`src/rtl/pipe_hazard_ctrl.sv`:
```
// ---------------------------------------------------------------------------
// pipe_hazard_ctrl
//
// Central stall/flush scheduler for the 5-stage MIPS pipeline. Produces the
// write enables for the PC and the IF/ID, ID/EX, EX/MEM and MEM/WB latches,
// the ID/EX bubble select and the IF/ID squash, and tracks the busy window
// of the multi-cycle mul/div unit for HI/LO conflict detection.
//
// Per-cycle priority: freeze > load-use > hilo > taken branch > run.
//
// Parameters
//   REG_W       register-specifier width
//   MULDIV_LAT  mul/div busy cycles after the start pulse (>= 1)
//   CNT_W       performance counter width (only with HAZARD_PERF_CNT_EN)
//
// Ports
//   clk, rst                 clock, asynchronous active-low reset
//   id_rs, id_rt             source registers of the ID instruction
//   id_uses_rs, id_uses_rt   ID instruction really reads rs / rt
//   id_is_hilo               ID instruction touches HI/LO
//   ex_mem_read, ex_rt       load in EX and its destination register
//   ex_muldiv_start          one-cycle mul/div issue pulse from EX
//   mem_stall_req            data memory not ready (freezes everything)
//   id_branch_taken          branch/jump in ID resolved taken
//   pc_we .. memwb_we        latch write enables
//   idex_bubble              load a NOP into ID/EX
//   ifid_flush               clear IF/ID at the next edge
//   muldiv_busy              mul/div busy counter non-zero
//   stall_cause              registered: 0 none, 1 load-use, 2 hilo, 3 freeze
//
// Optional feature (macro HAZARD_PERF_CNT_EN): adds stall_cycles,
// bubble_count and flush_count outputs, CNT_W bits each, wrapping.
// ---------------------------------------------------------------------------
module pipe_hazard_ctrl #(
    parameter int unsigned REG_W      = 5,
    parameter int unsigned MULDIV_LAT = 4,
    parameter int unsigned CNT_W      = 32
) (
    input  logic             clk,
    input  logic             rst,
    input  logic [REG_W-1:0] id_rs,
    input  logic [REG_W-1:0] id_rt,
    input  logic             id_uses_rs,
    input  logic             id_uses_rt,
    input  logic             id_is_hilo,
    input  logic             ex_mem_read,
    input  logic [REG_W-1:0] ex_rt,
    input  logic             ex_muldiv_start,
    input  logic             mem_stall_req,
    input  logic             id_branch_taken,
    output logic             pc_we,
    output logic             ifid_we,
    output logic             idex_we,
    output logic             exmem_we,
    output logic             memwb_we,
    output logic             idex_bubble,
    output logic             ifid_flush,
    output logic             muldiv_busy,
    output logic [1:0]       stall_cause
`ifdef HAZARD_PERF_CNT_EN
    ,
    output logic [CNT_W-1:0] stall_cycles,
    output logic [CNT_W-1:0] bubble_count,
    output logic [CNT_W-1:0] flush_count
`endif
);

    // Elaboration-time sanity checks on the configuration.
    generate
        if (MULDIV_LAT < 1) begin : g_bad_lat
            $error("pipe_hazard_ctrl: MULDIV_LAT must be at least 1");
        end
        if (CNT_W < 1) begin : g_bad_cnt_w
            $error("pipe_hazard_ctrl: CNT_W must be at least 1");
        end
    endgenerate

    localparam int unsigned MD_W = $clog2(MULDIV_LAT + 1);
    localparam logic [MD_W-1:0] MD_LOAD = MD_W'(MULDIV_LAT);
    localparam logic [MD_W-1:0] MD_ONE  = MD_W'(1);

    typedef enum logic [1:0] {
        CAUSE_NONE   = 2'd0,
        CAUSE_LOAD   = 2'd1,
        CAUSE_HILO   = 2'd2,
        CAUSE_FREEZE = 2'd3
    } cause_t;

    logic [MD_W-1:0] r_md_cnt;
    cause_t          r_cause;

    logic   w_busy;
    logic   w_load_use;
    logic   w_hilo_hz;
    logic   w_freeze;
    logic   w_front_we;   // PC and IF/ID
    logic   w_back_we;    // ID/EX, EX/MEM, MEM/WB
    logic   w_bubble;
    logic   w_flush;
    cause_t w_cause;

    // ------------------------------------------------------------------
    // Hazard detection
    // ------------------------------------------------------------------
    assign w_busy   = (r_md_cnt != '0);
    assign w_freeze = mem_stall_req;

    // r0 is hard-wired to zero, so a load targeting it never creates a
    // real dependency.
    assign w_load_use = ex_mem_read & (ex_rt != '0) &
                        ((id_uses_rs & (id_rs == ex_rt)) |
                         (id_uses_rt & (id_rt == ex_rt)));

    assign w_hilo_hz = id_is_hilo & w_busy;

    // ------------------------------------------------------------------
    // Control decode (priority resolution)
    // ------------------------------------------------------------------
    always_comb begin
        w_front_we = 1'b0;
        w_back_we  = 1'b0;
        w_bubble   = 1'b0;
        w_flush    = 1'b0;
        w_cause    = CAUSE_NONE;

        if (!rst) begin
            // Held in reset: everything stays deasserted.
        end else if (w_freeze) begin
            // Whole pipeline holds; a taken branch stays in ID and is
            // re-evaluated once the freeze lifts.
            w_cause = CAUSE_FREEZE;
        end else if (w_load_use || w_hilo_hz) begin
            // Hold PC and IF/ID, inject a NOP into ID/EX, let the back end
            // drain.
            w_back_we = 1'b1;
            w_bubble  = 1'b1;
            w_cause   = w_load_use ? CAUSE_LOAD : CAUSE_HILO;
        end else begin
            w_front_we = 1'b1;
            w_back_we  = 1'b1;
            w_flush    = id_branch_taken;
        end
    end

    assign pc_we       = w_front_we;
    assign ifid_we     = w_front_we;
    assign idex_we     = w_back_we;
    assign exmem_we    = w_back_we;
    assign memwb_we    = w_back_we;
    assign idex_bubble = w_bubble;
    assign ifid_flush  = w_flush;
    assign muldiv_busy = w_busy;
    assign stall_cause = r_cause;

    // ------------------------------------------------------------------
    // Mul/div busy counter: runs independently of freeze; a new start
    // reloads rather than extends.
    // ------------------------------------------------------------------
    always_ff @(posedge clk or negedge rst) begin
        if (!rst) begin
            r_md_cnt <= '0;
        end else if (ex_muldiv_start) begin
            r_md_cnt <= MD_LOAD;
        end else if (r_md_cnt != '0) begin
            r_md_cnt <= r_md_cnt - MD_ONE;
        end
    end

    // ------------------------------------------------------------------
    // Registered stall cause
    // ------------------------------------------------------------------
    always_ff @(posedge clk or negedge rst) begin
        if (!rst) begin
            r_cause <= CAUSE_NONE;
        end else begin
            r_cause <= w_cause;
        end
    end

`ifdef HAZARD_PERF_CNT_EN
    // ------------------------------------------------------------------
    // Performance counters (wrap naturally at 2^CNT_W)
    // ------------------------------------------------------------------
    localparam logic [CNT_W-1:0] PC_ONE = CNT_W'(1);

    logic [CNT_W-1:0] r_stall_cycles;
    logic [CNT_W-1:0] r_bubble_count;
    logic [CNT_W-1:0] r_flush_count;

    always_ff @(posedge clk or negedge rst) begin
        if (!rst) begin
            r_stall_cycles <= '0;
            r_bubble_count <= '0;
            r_flush_count  <= '0;
        end else begin
            if (w_freeze) begin
                r_stall_cycles <= r_stall_cycles + PC_ONE;
            end
            if (w_bubble) begin
                r_bubble_count <= r_bubble_count + PC_ONE;
            end
            if (w_flush) begin
                r_flush_count <= r_flush_count + PC_ONE;
            end
        end
    end

    assign stall_cycles = r_stall_cycles;
    assign bubble_count = r_bubble_count;
    assign flush_count  = r_flush_count;
`endif

endmodule

```
`config.mk`:
```
export PLATFORM = asap7
export DESIGN_NAME = pipe_hazard_ctrl
export DESIGN_NICKNAME = d
export VERILOG_FILES = /design/src/rtl/pipe_hazard_ctrl.sv
export SDC_FILE = /design/constraint.sdc
export NUM_CORES = 1
export LEC_CHECK = 0
export BUFFER_PORTS_ARGS = -buffer_cell BUFx2_ASAP7_75t_R
export CAP_MARGIN = 20
export CORE_MARGIN = 1.2
export CORE_UTILIZATION = 30
export CORNER = TC
export CTS_CLUSTER_DIAMETER = 20
export DETAILED_ROUTE_END_ITERATION = 8
export GPL_TIMING_DRIVEN = 0
export PLACE_DENSITY_LB_ADDON = 0.08
export REMOVE_ABC_BUFFERS = 1
export SLEW_MARGIN = 20
export SYNTH_ARGS = -nofsm -noshare
export SYNTH_HDL_FRONTEND = slang
export SYNTH_SLANG_ARGS = --single-unit
```
`constraint.sdc`:
```
# times in ps, capacitances in fF
create_clock -name clk -period 320 [get_ports clk]
set_clock_uncertainty 5 [all_clocks]
set_input_delay 16 -clock clk [delete_from_list [all_inputs] [get_ports clk]]
set_output_delay 16 -clock clk [all_outputs]
set_load 10 [all_outputs]
```
==> results by group, run 1 <==
Synth
  • Top-count cell post-synth: XNOR2x2
  • Area leader, netlist: DFFASRHQNx1
  • Ys flop type: DFFASRHQNx1
  • Ys async rst share: 100%
  • Synth cell types: 19
  • Average cell area after synthesis: 0.131 sq um
  • Syn. warnings: 1
  • Syn Std Cell Area: between 6 and 7 sq um
  • Gate count of the mapped netlist: 52
  • Yosys top cell area share: between 20 and 30%
  • Top cells by area, synth: DFFASRHQNx1, XNOR2x2, AND2x2
  • Register area share after synthesis: between 20% and 30%
  • Synthesized flop and latch total: 5
  • Top cells by count, synth: XNOR2x2, AND2x2, DFFASRHQNx1, INVx1, NAND2x1

STA
  • Slew at the pin closest to its max-slew limit: about 51 ps
  • Final min period: roughly 260 ps
  • Max-slew violations: 0
  • Worst Hold Slack: about 1.5 ps
  • Fmax: 3.81 GHz
  • Fin. Hold Viols: 0
  • Final setup viols: 0
  • Final TNS setup: 0 ps
  • RSZ-0062 raised after global routing: no
  • Crit share post-route: around four fifths
  • Max-slew headroom: a little over four fifths

Global routing
  • Largest net degree at the start of global routing: 8
  • First-pass GRT wire length: 245 um
  • Total Routing Usage GR: 3.85%
  • Remaining Overflow, GRT: 0
  • Vias in the first global route: between 600 and 700

Floorplan
  • Ports: 34
  • Rows: 17
  • Die area: a little over 50 sq um
  • Die height: 7.17 um
  • Die X: approximately 7.2 um
  • Initial Utilization: 31.6%
  • Area of the core: about 22 sq um

Clock tree
  • CTS Buf Count: 3
  • CTS max path bufs: 2
  • Post-CTS Resized: 0
  • H-tree depth: 1
  • Worst-Skew Late Latency: about 35 ps
  • Clock Pin Slew Worst Setup and Hold Paths: 12 ps
  • # clock sinks: 5
  • CTS hold repair buffers: 3
  • CTS Root Cell: BUFx2
  • CTS tree: done
  • Post-CTS Setup Inserts: 0

Worst hold path
  • Hold/Removal Path Class: in -> reg
  • Hold path cells: 2
  • HP Start: mem_stall_req
  • Hold Path Sink: stall_cause[0]

Pwr
  • Logic gate share of total power: approximately half
  • Leakage power: 7.42 nW
  • Switching Fraction: around 38%
  • Clk pwr share: 26.4%
  • Internal: 0.0456 mW
  • Power per cell area: between 6000 and 7000 nW/um^2
  • Net switching power: 0.0285 mW
  • Max VDD drop: 3.21 mV
  • Sequential power share: 25.2%

Routing
  • Remaining antenna violation count: 0
  • DR vias: 598
  • DR iter-0 viols: 0
  • Total wire length: ~150 um
  • Avg Vias per Cell: about 4.7
  • Drt wl/cell: 1.21 um
  • # DRC: 0
  • TritonRoute pass-1 iters: 1

Critical path
  • Critical path origin: r_md_cnt[0]
  • CP arrival: around 240 ps
  • Worst R2R Path Depth: 3
  • Crit. End Element: output port
  • Crit-path cells: NAND3x1, NAND2x1, OA211x2, BUFx2
  • CP max stage delay: 72 ps
  • Setup CP Type: reg -> out
  • Worst-path fanout max: 5
  • Critical Path RT: 299 ps
  • Slowest-stage cell, CP: DFFASRHQNx1
  • R2R Path End: stall_cause[1]
  • Delay-heaviest family, CP: flip-flops
  • Worst setup SP type: flop
  • R2R setup slack: between 100 and 150 ps
  • Critical path buffers and inverters: 1
  • R2R Path Start: r_md_cnt[0]

Layout
  • Area growth from synthesis to layout: 56.6%
  • Fin nets: around 120
  • Antenna cells: 0
  • Register Area: 1.90 sq um
  • Share of post-route cells with drive strength above 1: ~65%
  • Filler cells: about 130
  • Area of the multi-input gates: around 4.4 sq um

Place
  • DPL Wire Length: 140 um
  • Port buffer count: 33
  • Global placer's final weighted congestion: approximately 0.45

Status
  • Status: complete, no violations

Job
  • MaxCap Viol Count: 0
[how the worst max path moves through the flow]
| stage | cells past startpoint | end | slack [ps] |
|---|---|---|---|
| floorplan | 3 | ifid_we | 59 |
| global placement | 6 | idex_bubble | 93 |
| detailed placement | 6 | idex_bubble | 92 |
| CTS | 4 | ifid_we | 57 |
| global route | 4 | ifid_we | 49 |
| finish | 4 | ifid_we | 58 |
[per-layer routing]
| layer | routed length (um) | track usage, % | part of all wire (%) | vias up |
|---|---|---|---|---|
| M1 | - | - | - | 252 |
| M2 | 54 | 6.86 | 35 | 289 |
| M3 | 58 | 5.99 | 38 | 45 |
| M4 | 26 | 3.88 | 17 | 12 |
| M5 | 14 | 2.72 | 9.1 | 0 |
| M6 | 0 | 0 | 0 | 0 |
| M7 | 0 | 0 | 0 | - |
[through the flow]
step	cells	instance area [sq um]	worst slack (ps)	utilization (%)	total power [mW]
after CTS	127	10.7	57.5	49.6	0.0747
after floorplan	53	6.78	58.7	-	0.0437
after detailed placement	120	10.2	91.9	47.2	0.0543
final	127	10.7	57.7	49.6	0.0741
after global placement	120	10.2	92.6	47.2	0.0541
after global routing	127	10.7	48.8	49.6	0.0773
[state kept, by name, indices dropped and copies added (netlist names)]
signal / flops
stall_cause: 2
r_md_cnt: 3
[cell type report]
cell class / instances / share of cell area, %
multi-input cells: 38 / 41.6
inverters: 5 / 2.05
repair buffers: 36 / 24.6
flip-flops and latches: 5 / 17.7
tie cells: 5 / 2.05
clock buffers: 4 / 2.73
well taps: 34 / 9.28
[cells in the final DEF (no fill, tap or decap), types with 3 or more instances in the layout]
| master | netlist | routed |
|---|---|---|
| XNOR2x2 | 10 | 10 |
| BUFx2 | 3 | 40 |
| AND3x1 | 3 | 3 |
| AND2x2 | 5 | 5 |
| TIEHIx1 | 1 | 5 |
| NAND2x1 | 4 | 4 |
| DFFASRHQNx1 | 5 | 5 |
| INVx1 | 5 | 5 |
[cells by family (layout without fill, tap and decap cells)]
kind of cell	count (synthesis)	in the layout	synth area share [%]
buf+inv	8	45	6.41
simple gates	18	18	25.0
xor+xnor	10	10	23.5
other cells	1	5	0.641
flops	5	5	27.8
compound gates	10	10	16.7
[power by group through the flow]
stage,combinational (mW),sequential [mW],clock [mW]
2_1_floorplan,0.0249,0.0188,0
3_3_place_gp,0.0352,0.0189,0
3_5_place_dp,0.0354,0.0189,0
4_1_cts,0.0361,0.0187,0.0199
5_1_grt,0.0374,0.0189,0.0210
6_report,0.0358,0.0187,0.0196
Note: power is estimated with default switching activity, not from simulation.
==> run 2, diff against run 1 <==
clock period = 270 ps   (was 320 ps; I/O delays follow)
==> run 2 against run 1 <==
Against the previous run: routed wire length did not move; die area is the same; final cell count increased by 0.79%; sequential power grew 18%; worst setup slack worse by 48 ps; flip-flop and latch count is the same; non-clock buffer count increased by 1; clock-buffer cell count stayed put; clock power rose by 19%; largest power group unchanged; global-route usage is essentially flat; register-to-register slack got worse by 50 ps; utilization is 0.34 points higher.
==> results by group, run 2 (synthesis results as in run 1) <==
Clock tree
  • # clock sinks: 5 (unchanged)
  • H-tree depth: 1 (unchanged)
  • CTS tree: done
  • CTS hold repair buffers: 4 (+1)
  • Worst-Skew Late Latency: 35 ps (about the same)
  • CTS Buf Count: 3 (unchanged)
  • Post-CTS Setup Inserts: 0 (unchanged)
  • Clock Pin Slew Worst Setup and Hold Paths: 12 ps (about the same)
  • CTS max path bufs: 2 (unchanged)
  • Post-CTS Resized: 0 (unchanged)
  • CTS Root Cell: BUFx2

Routing
  • Routed length on M2: 55 um (+1.9%)
  • Wire length on M4: 25 um (-3.8%)
  • TritonRoute pass-1 iters: 2 (+1)
  • Drt wl/cell: 1.20 um (-0.78%)
  • DR iter-0 viols: 4 (+4)
  • DR vias: 585 (-2.2%)
  • # DRC: 0 (unchanged)
  • Avg Vias per Cell: 4.57 (-2.9%)
  • Total wire length: 154 um (unchanged)
  • Remaining antenna violation count: 0 (unchanged)
  • M3 Routed Length: 59 um (+1.7%)

STA
  • Final TNS setup: 0 ps (unchanged)
  • Max-slew violations: 0 (unchanged)
  • Final setup viols: 0 (unchanged)
  • Crit share post-route: slightly below 100%
  • Fin worst setup slack: 9.60 ps (-48.2 ps)
  • Final min period: 260 ps
  • Worst Hold Slack: 3.21 ps (+1.71 ps)
  • RSZ-0062 raised after global routing: no
  • Fmax: between 3 and 4 GHz
  • Fin. Hold Viols: 0 (unchanged)
  • Slew at the pin closest to its max-slew limit: 51.1 ps (-0.0256 ps)
  • Max-slew headroom: 84.0% (about the same)

Critical path
  • Critical Path RT: 252 ps (-47 ps)
  • CP arrival: 242 ps (about the same)
  • Worst setup SP type: flop
  • R2R Path End: stall_cause[1]
  • Crit-path cells: NAND3x1, NAND2x1, OA211x2, BUFx2
  • Slowest-stage cell, CP: DFFASRHQNx1
  • Worst-path fanout max: 5 (unchanged)
  • Crit. End Element: output port
  • R2R Path Start: r_md_cnt[0]
  • R2R setup slack: 82 ps (-50 ps)
  • Worst R2R Path Depth: 3 (unchanged)
  • Setup CP Type: reg -> out
  • CP max stage delay: 72 ps (about the same)

Floorplan
  • Rows: 17 (unchanged)
  • Initial Utilization: 31.6% (unchanged)
  • Area of the core: 21.6 sq um (unchanged)
  • Die area: 51.4 sq um (unchanged)
  • Ports: 34 (unchanged)
  • Die X: 7.17 um (unchanged)
  • Die height: 7.17 um (unchanged)

Place
  • Port buffer count: 33 (unchanged)
  • Pre-CTS setup slack: 46.9 ps (-45.0 ps)
  • DPL Wire Length: 140 um (unchanged)
  • Cells after DPL: 120 (unchanged)
  • Global placer's final weighted congestion: 0.452 (unchanged)
  • Placed Area: 10.2 sq um (unchanged)

Pwr
  • Total power draw: 0.0881 mW (+19%)
  • Max VDD drop: 3.80 mV (+19%)
  • Power per cell area: 8190 nW/um^2 (+18%)
  • Leakage power: 7.49 nW (+0.92%)

Layout
  • Design Area, Final: 10.8 sq um (+0.68%)
  • Fin nets: 119 (+0.85%)
  • Register Area: 1.90 sq um (unchanged)
  • Share of post-route cells with drive strength above 1: 64.9% (+0.38 points)
  • Filler cells: 133 (+1.5%)
  • Fin util: 49.9% (+0.34 points)
  • Most common cell after layout, fill and taps aside: BUFx2
  • Area growth from synthesis to layout: 57.7%
  • Antenna cells: 0 (unchanged)
  • Most frequent cells in the layout: BUFx2, XNOR2x2
  • Area of the multi-input gates: 4.45 sq um (unchanged)
  • Max FFs per register: 3 (unchanged)
  • Non-filler cells, final: 128 (+0.79%)
  • Top reg by flops: r_md_cnt

Global routing
  • First-pass GRT wire length: 249 um (+1.6%)
  • Vias in the first global route: 666 (+0.60%)
  • Largest net degree at the start of global routing: 8 (unchanged)
  • Total Routing Usage GR: 3.89% (+0.043 points)
  • Remaining Overflow, GRT: 0 (unchanged)

Job
  • MaxCap Viol Count: 0 (unchanged)

Worst hold path
  • Hold/Removal Path Class: in -> async

Status
  • Status: complete, no violations
-- run 2: power by group --
| group | leakage (nW) | switching [mW] | internal (mW) | total, mW |
|---|---|---|---|---|
| sequential | 0.843 | 0.00236 | 0.0198 | 0.0221 |
| combinational | 6.37 | 0.0231 | 0.0196 | 0.0427 |
| clock | 0.273 | 0.00848 | 0.0148 | 0.0233 |
| total | 7.49 | 0.0339 | 0.0542 | 0.0881 |
-- run 2: metal layers --
metal | track usage (%) | vias up | share of wire, %
M1 | - | 253 | -
M2 | 7.00 | 278 | 36
M3 | 6.12 | 42 | 38
M4 | 3.80 | 12 | 16
M5 | 2.72 | 0 | 9.1
M6 | 0 | 0 | 0
M7 | 0 | - | 0
-- run 2: worst max-delay path by stage --
| stage | start | end | slack, ps | cells past startpoint |
|---|---|---|---|---|
| 2_1_floorplan | r_md_cnt[0] | ifid_we | 11 | 3 |
| 3_3_place_gp | ex_rt[4] | idex_bubble | 48 | 6 |
| 3_5_place_dp | ex_rt[4] | idex_bubble | 47 | 6 |
| 4_1_cts | r_md_cnt[0] | ifid_we | 10 | 4 |
| 5_1_grt | r_md_cnt[0] | ifid_we | 1 | 4 |
| 6_report | r_md_cnt[0] | ifid_we | 10 | 4 |
-- run 2: area by class of cell --
type,instances,share of cell area (%)
tap,34,9.21
sequential,5,17.6
clock buffer,4,2.71
multi-input combinational,38,41.3
timing repair buffer,37,25.1
tie,5,2.03
inverter,5,2.03
-- run 2: critical path, delay by kind of cell (launching register included) --
kind / cells / cell delay, ps
AOI/OAI and AO/OA: 1 / 39
buffers and inverters: 1 / 37
DFF: 1 / 72
and+or+nand+nor: 2 / 57
==> run 3, diff against run 2 <==
CORE_UTILIZATION = 32   (was 30)
==> run 3 against run 2 <==
Against the previous run: combinational power about the same; clock-buffer cell count unchanged; register-to-register slack about the same; worst setup slack better by 0.97 ps; critical path depth unchanged.
==> results by group, run 3 (synthesis results as in run 1) <==
STA
  • Fin worst setup slack: 10.6 ps (+0.970 ps)
  • RSZ-0062 raised after global routing: no
  • Max-slew violations: 0 (unchanged)
  • Slew at the pin closest to its max-slew limit: 51.3 ps (+0.195 ps)
  • Max-slew headroom: 84.0% (about the same)
  • Crit share post-route: 96.1% (-0.36 points)
  • Final setup viols: 0 (unchanged)
  • Worst Hold Slack: 2.61 ps (-0.597 ps)
  • Fmax: 3.85 GHz (+0.37%)
  • Fin. Hold Viols: 0 (unchanged)
  • Final min period: 259 ps (-0.970 ps)
  • Final TNS setup: 0 ps (unchanged)

Critical path
  • CP arrival: 241 ps (about the same)
  • R2R setup slack: 82 ps (about the same)
  • R2R Path Start: r_md_cnt[0]
  • Worst-path fanout max: 5 (unchanged)
  • Worst R2R Path Depth: 3 (unchanged)
  • Setup CP Type: reg -> out
  • Critical Path RT: 252 ps (about the same)
  • Crit. End Element: output port
  • Worst setup SP type: flop
  • R2R Path End: stall_cause[1]

Routing
  • Total wire length: 150 um (-2.6%)
  • Drt wl/cell: 1.19 um (-1.1%)
  • # DRC: 0 (unchanged)
  • Remaining antenna violation count: 0 (unchanged)
  • Avg Vias per Cell: 4.78 (+4.5%)
  • DR vias: 602 (+2.9%)
  • TritonRoute pass-1 iters: 2 (unchanged)
  • DR iter-0 viols: 1 (-3)

Status
  • Status: complete, no violations

Global routing
  • Vias in the first global route: 653 (-2.0%)
  • Largest net degree at the start of global routing: 8 (unchanged)
  • First-pass GRT wire length: 263 um (+5.6%)
  • Total Routing Usage GR: 4.23% (+0.34 points)
  • Remaining Overflow, GRT: 0 (unchanged)

Clock tree
  • Post-CTS Resized: 0 (unchanged)
  • CTS Root Cell: BUFx2
  • H-tree depth: 1 (unchanged)
  • # clock sinks: 5 (unchanged)
  • CTS tree: done
  • CTS max path bufs: 2 (unchanged)
  • CTS Buf Count: 3 (unchanged)
  • Worst-Skew Late Latency: 35 ps (about the same)
  • Clock Pin Slew Worst Setup and Hold Paths: 11 ps (about the same)

Worst hold path
  • HP Start: ex_muldiv_start
  • Hold/Removal Path Class: in -> reg
  • Hold Path Sink: r_md_cnt[1]
  • Hold path cells: 3

Floorplan
  • Area of the core: 19.6 sq um (-9.1%)
  • Rows: 16 (-1)
  • Die area: 49.2 sq um (-4.2%)
  • Initial Utilization: 34.8% (+3.2 points)
  • Ports: 34 (unchanged)
  • Die height: 7.02 um (-2.1%)
  • Die X: 7.02 um (-2.1%)

Layout
  • Filler cells: 129 (-3.0%)
  • Fin nets: 119 (unchanged)
  • Area growth from synthesis to layout: 56.8%
  • Share of post-route cells with drive strength above 1: 64.9% (unchanged)
  • Register Area: 1.90 sq um (unchanged)
  • Top reg by flops: r_md_cnt
  • Most frequent cells in the layout: BUFx2, XNOR2x2
  • Max FFs per register: 3 (unchanged)
  • Most common cell after layout, fill and taps aside: BUFx2
  • Antenna cells: 0 (unchanged)
  • Non-filler cells, final: 126 (-1.6%)
  • Area of the multi-input gates: 4.45 sq um (unchanged)

Place
  • Pre-CTS setup slack: 47.1 ps (+0.241 ps)
  • Port buffer count: 33 (unchanged)
  • Global placer's final weighted congestion: 0.463 (+2.5%)
  • Cells after DPL: 118 (-1.7%)
  • DPL Wire Length: 138 um (-1.6%)

Pwr
  • Power per cell area: 8230 nW/um^2 (+0.48%)
  • Max VDD drop: 3.65 mV (-3.9%)
  • Total power draw: 0.0880 mW (about the same)
  • Leakage power: 7.49 nW (about the same)

Job
  • MaxCap Viol Count: 0 (unchanged)
## run 3: what timing repair did
item / CTS / global route
hold endpoints to repair: 9 / 0
hold buffers: 4 / 0
setup endpoints to repair: 0 / 2
setup buffers: 0 / 0
## run 3: critical path: stages (launching register included)
cell	delay, ps
DFFASRHQNx1	73
NAND3x1	39
NAND2x1	16
OA211x2	39
BUFx2	37
## run 3: metrics by stage
| stage | utilization (%) | cell area (sq um) |
|---|---|---|
| 6_report | 54.6 | 10.7 |
| 2_1_floorplan | - | 6.78 |
| 4_1_cts | 54.6 | 10.7 |
| 3_5_place_dp | 51.6 | 10.1 |
| 5_1_grt | 54.6 | 10.7 |
| 3_3_place_gp | 51.6 | 10.1 |
## run 3: worst max-delay path by stage
stage,startpoint,endpoint,cells past startpoint
detailed placement,r_md_cnt[0],pc_we,4
floorplan,r_md_cnt[0],ifid_we,3
global route,r_md_cnt[0],pc_we,4
global placement,r_md_cnt[0],ifid_we,4
finish,r_md_cnt[0],pc_we,4
CTS,r_md_cnt[0],pc_we,4
## run 3: per-layer routing
layer | vias up | GRT usage [%] | routed length [um]
M1 | 253 | - | -
M2 | 292 | 8.53 | 60
M3 | 43 | 6.50 | 57
M4 | 14 | 3.03 | 16
M5 | 0 | 3.28 | 16
M6 | 0 | 0 | 0
M7 | - | 0 | 0
## run 3: area by class of cell
cell class / count / area share, %
tie cells: 5 / 2.04
inverters: 5 / 2.04
repair buffers: 37 / 25.2
well taps: 32 / 8.72
clock buffers: 4 / 2.72
flip-flops and latches: 5 / 17.7
multi-input cells: 38 / 41.6
## run 3: report_power, final
group / leakage [nW] / total [mW] / switching (mW) / internal, mW
logic: 6.37 / 0.0425 / 0.0228 / 0.0196
clock network: 0.273 / 0.0233 / 0.00848 / 0.0148
registers: 0.843 / 0.0223 / 0.00253 / 0.0198
total: 7.49 / 0.0880 / 0.0339 / 0.0542
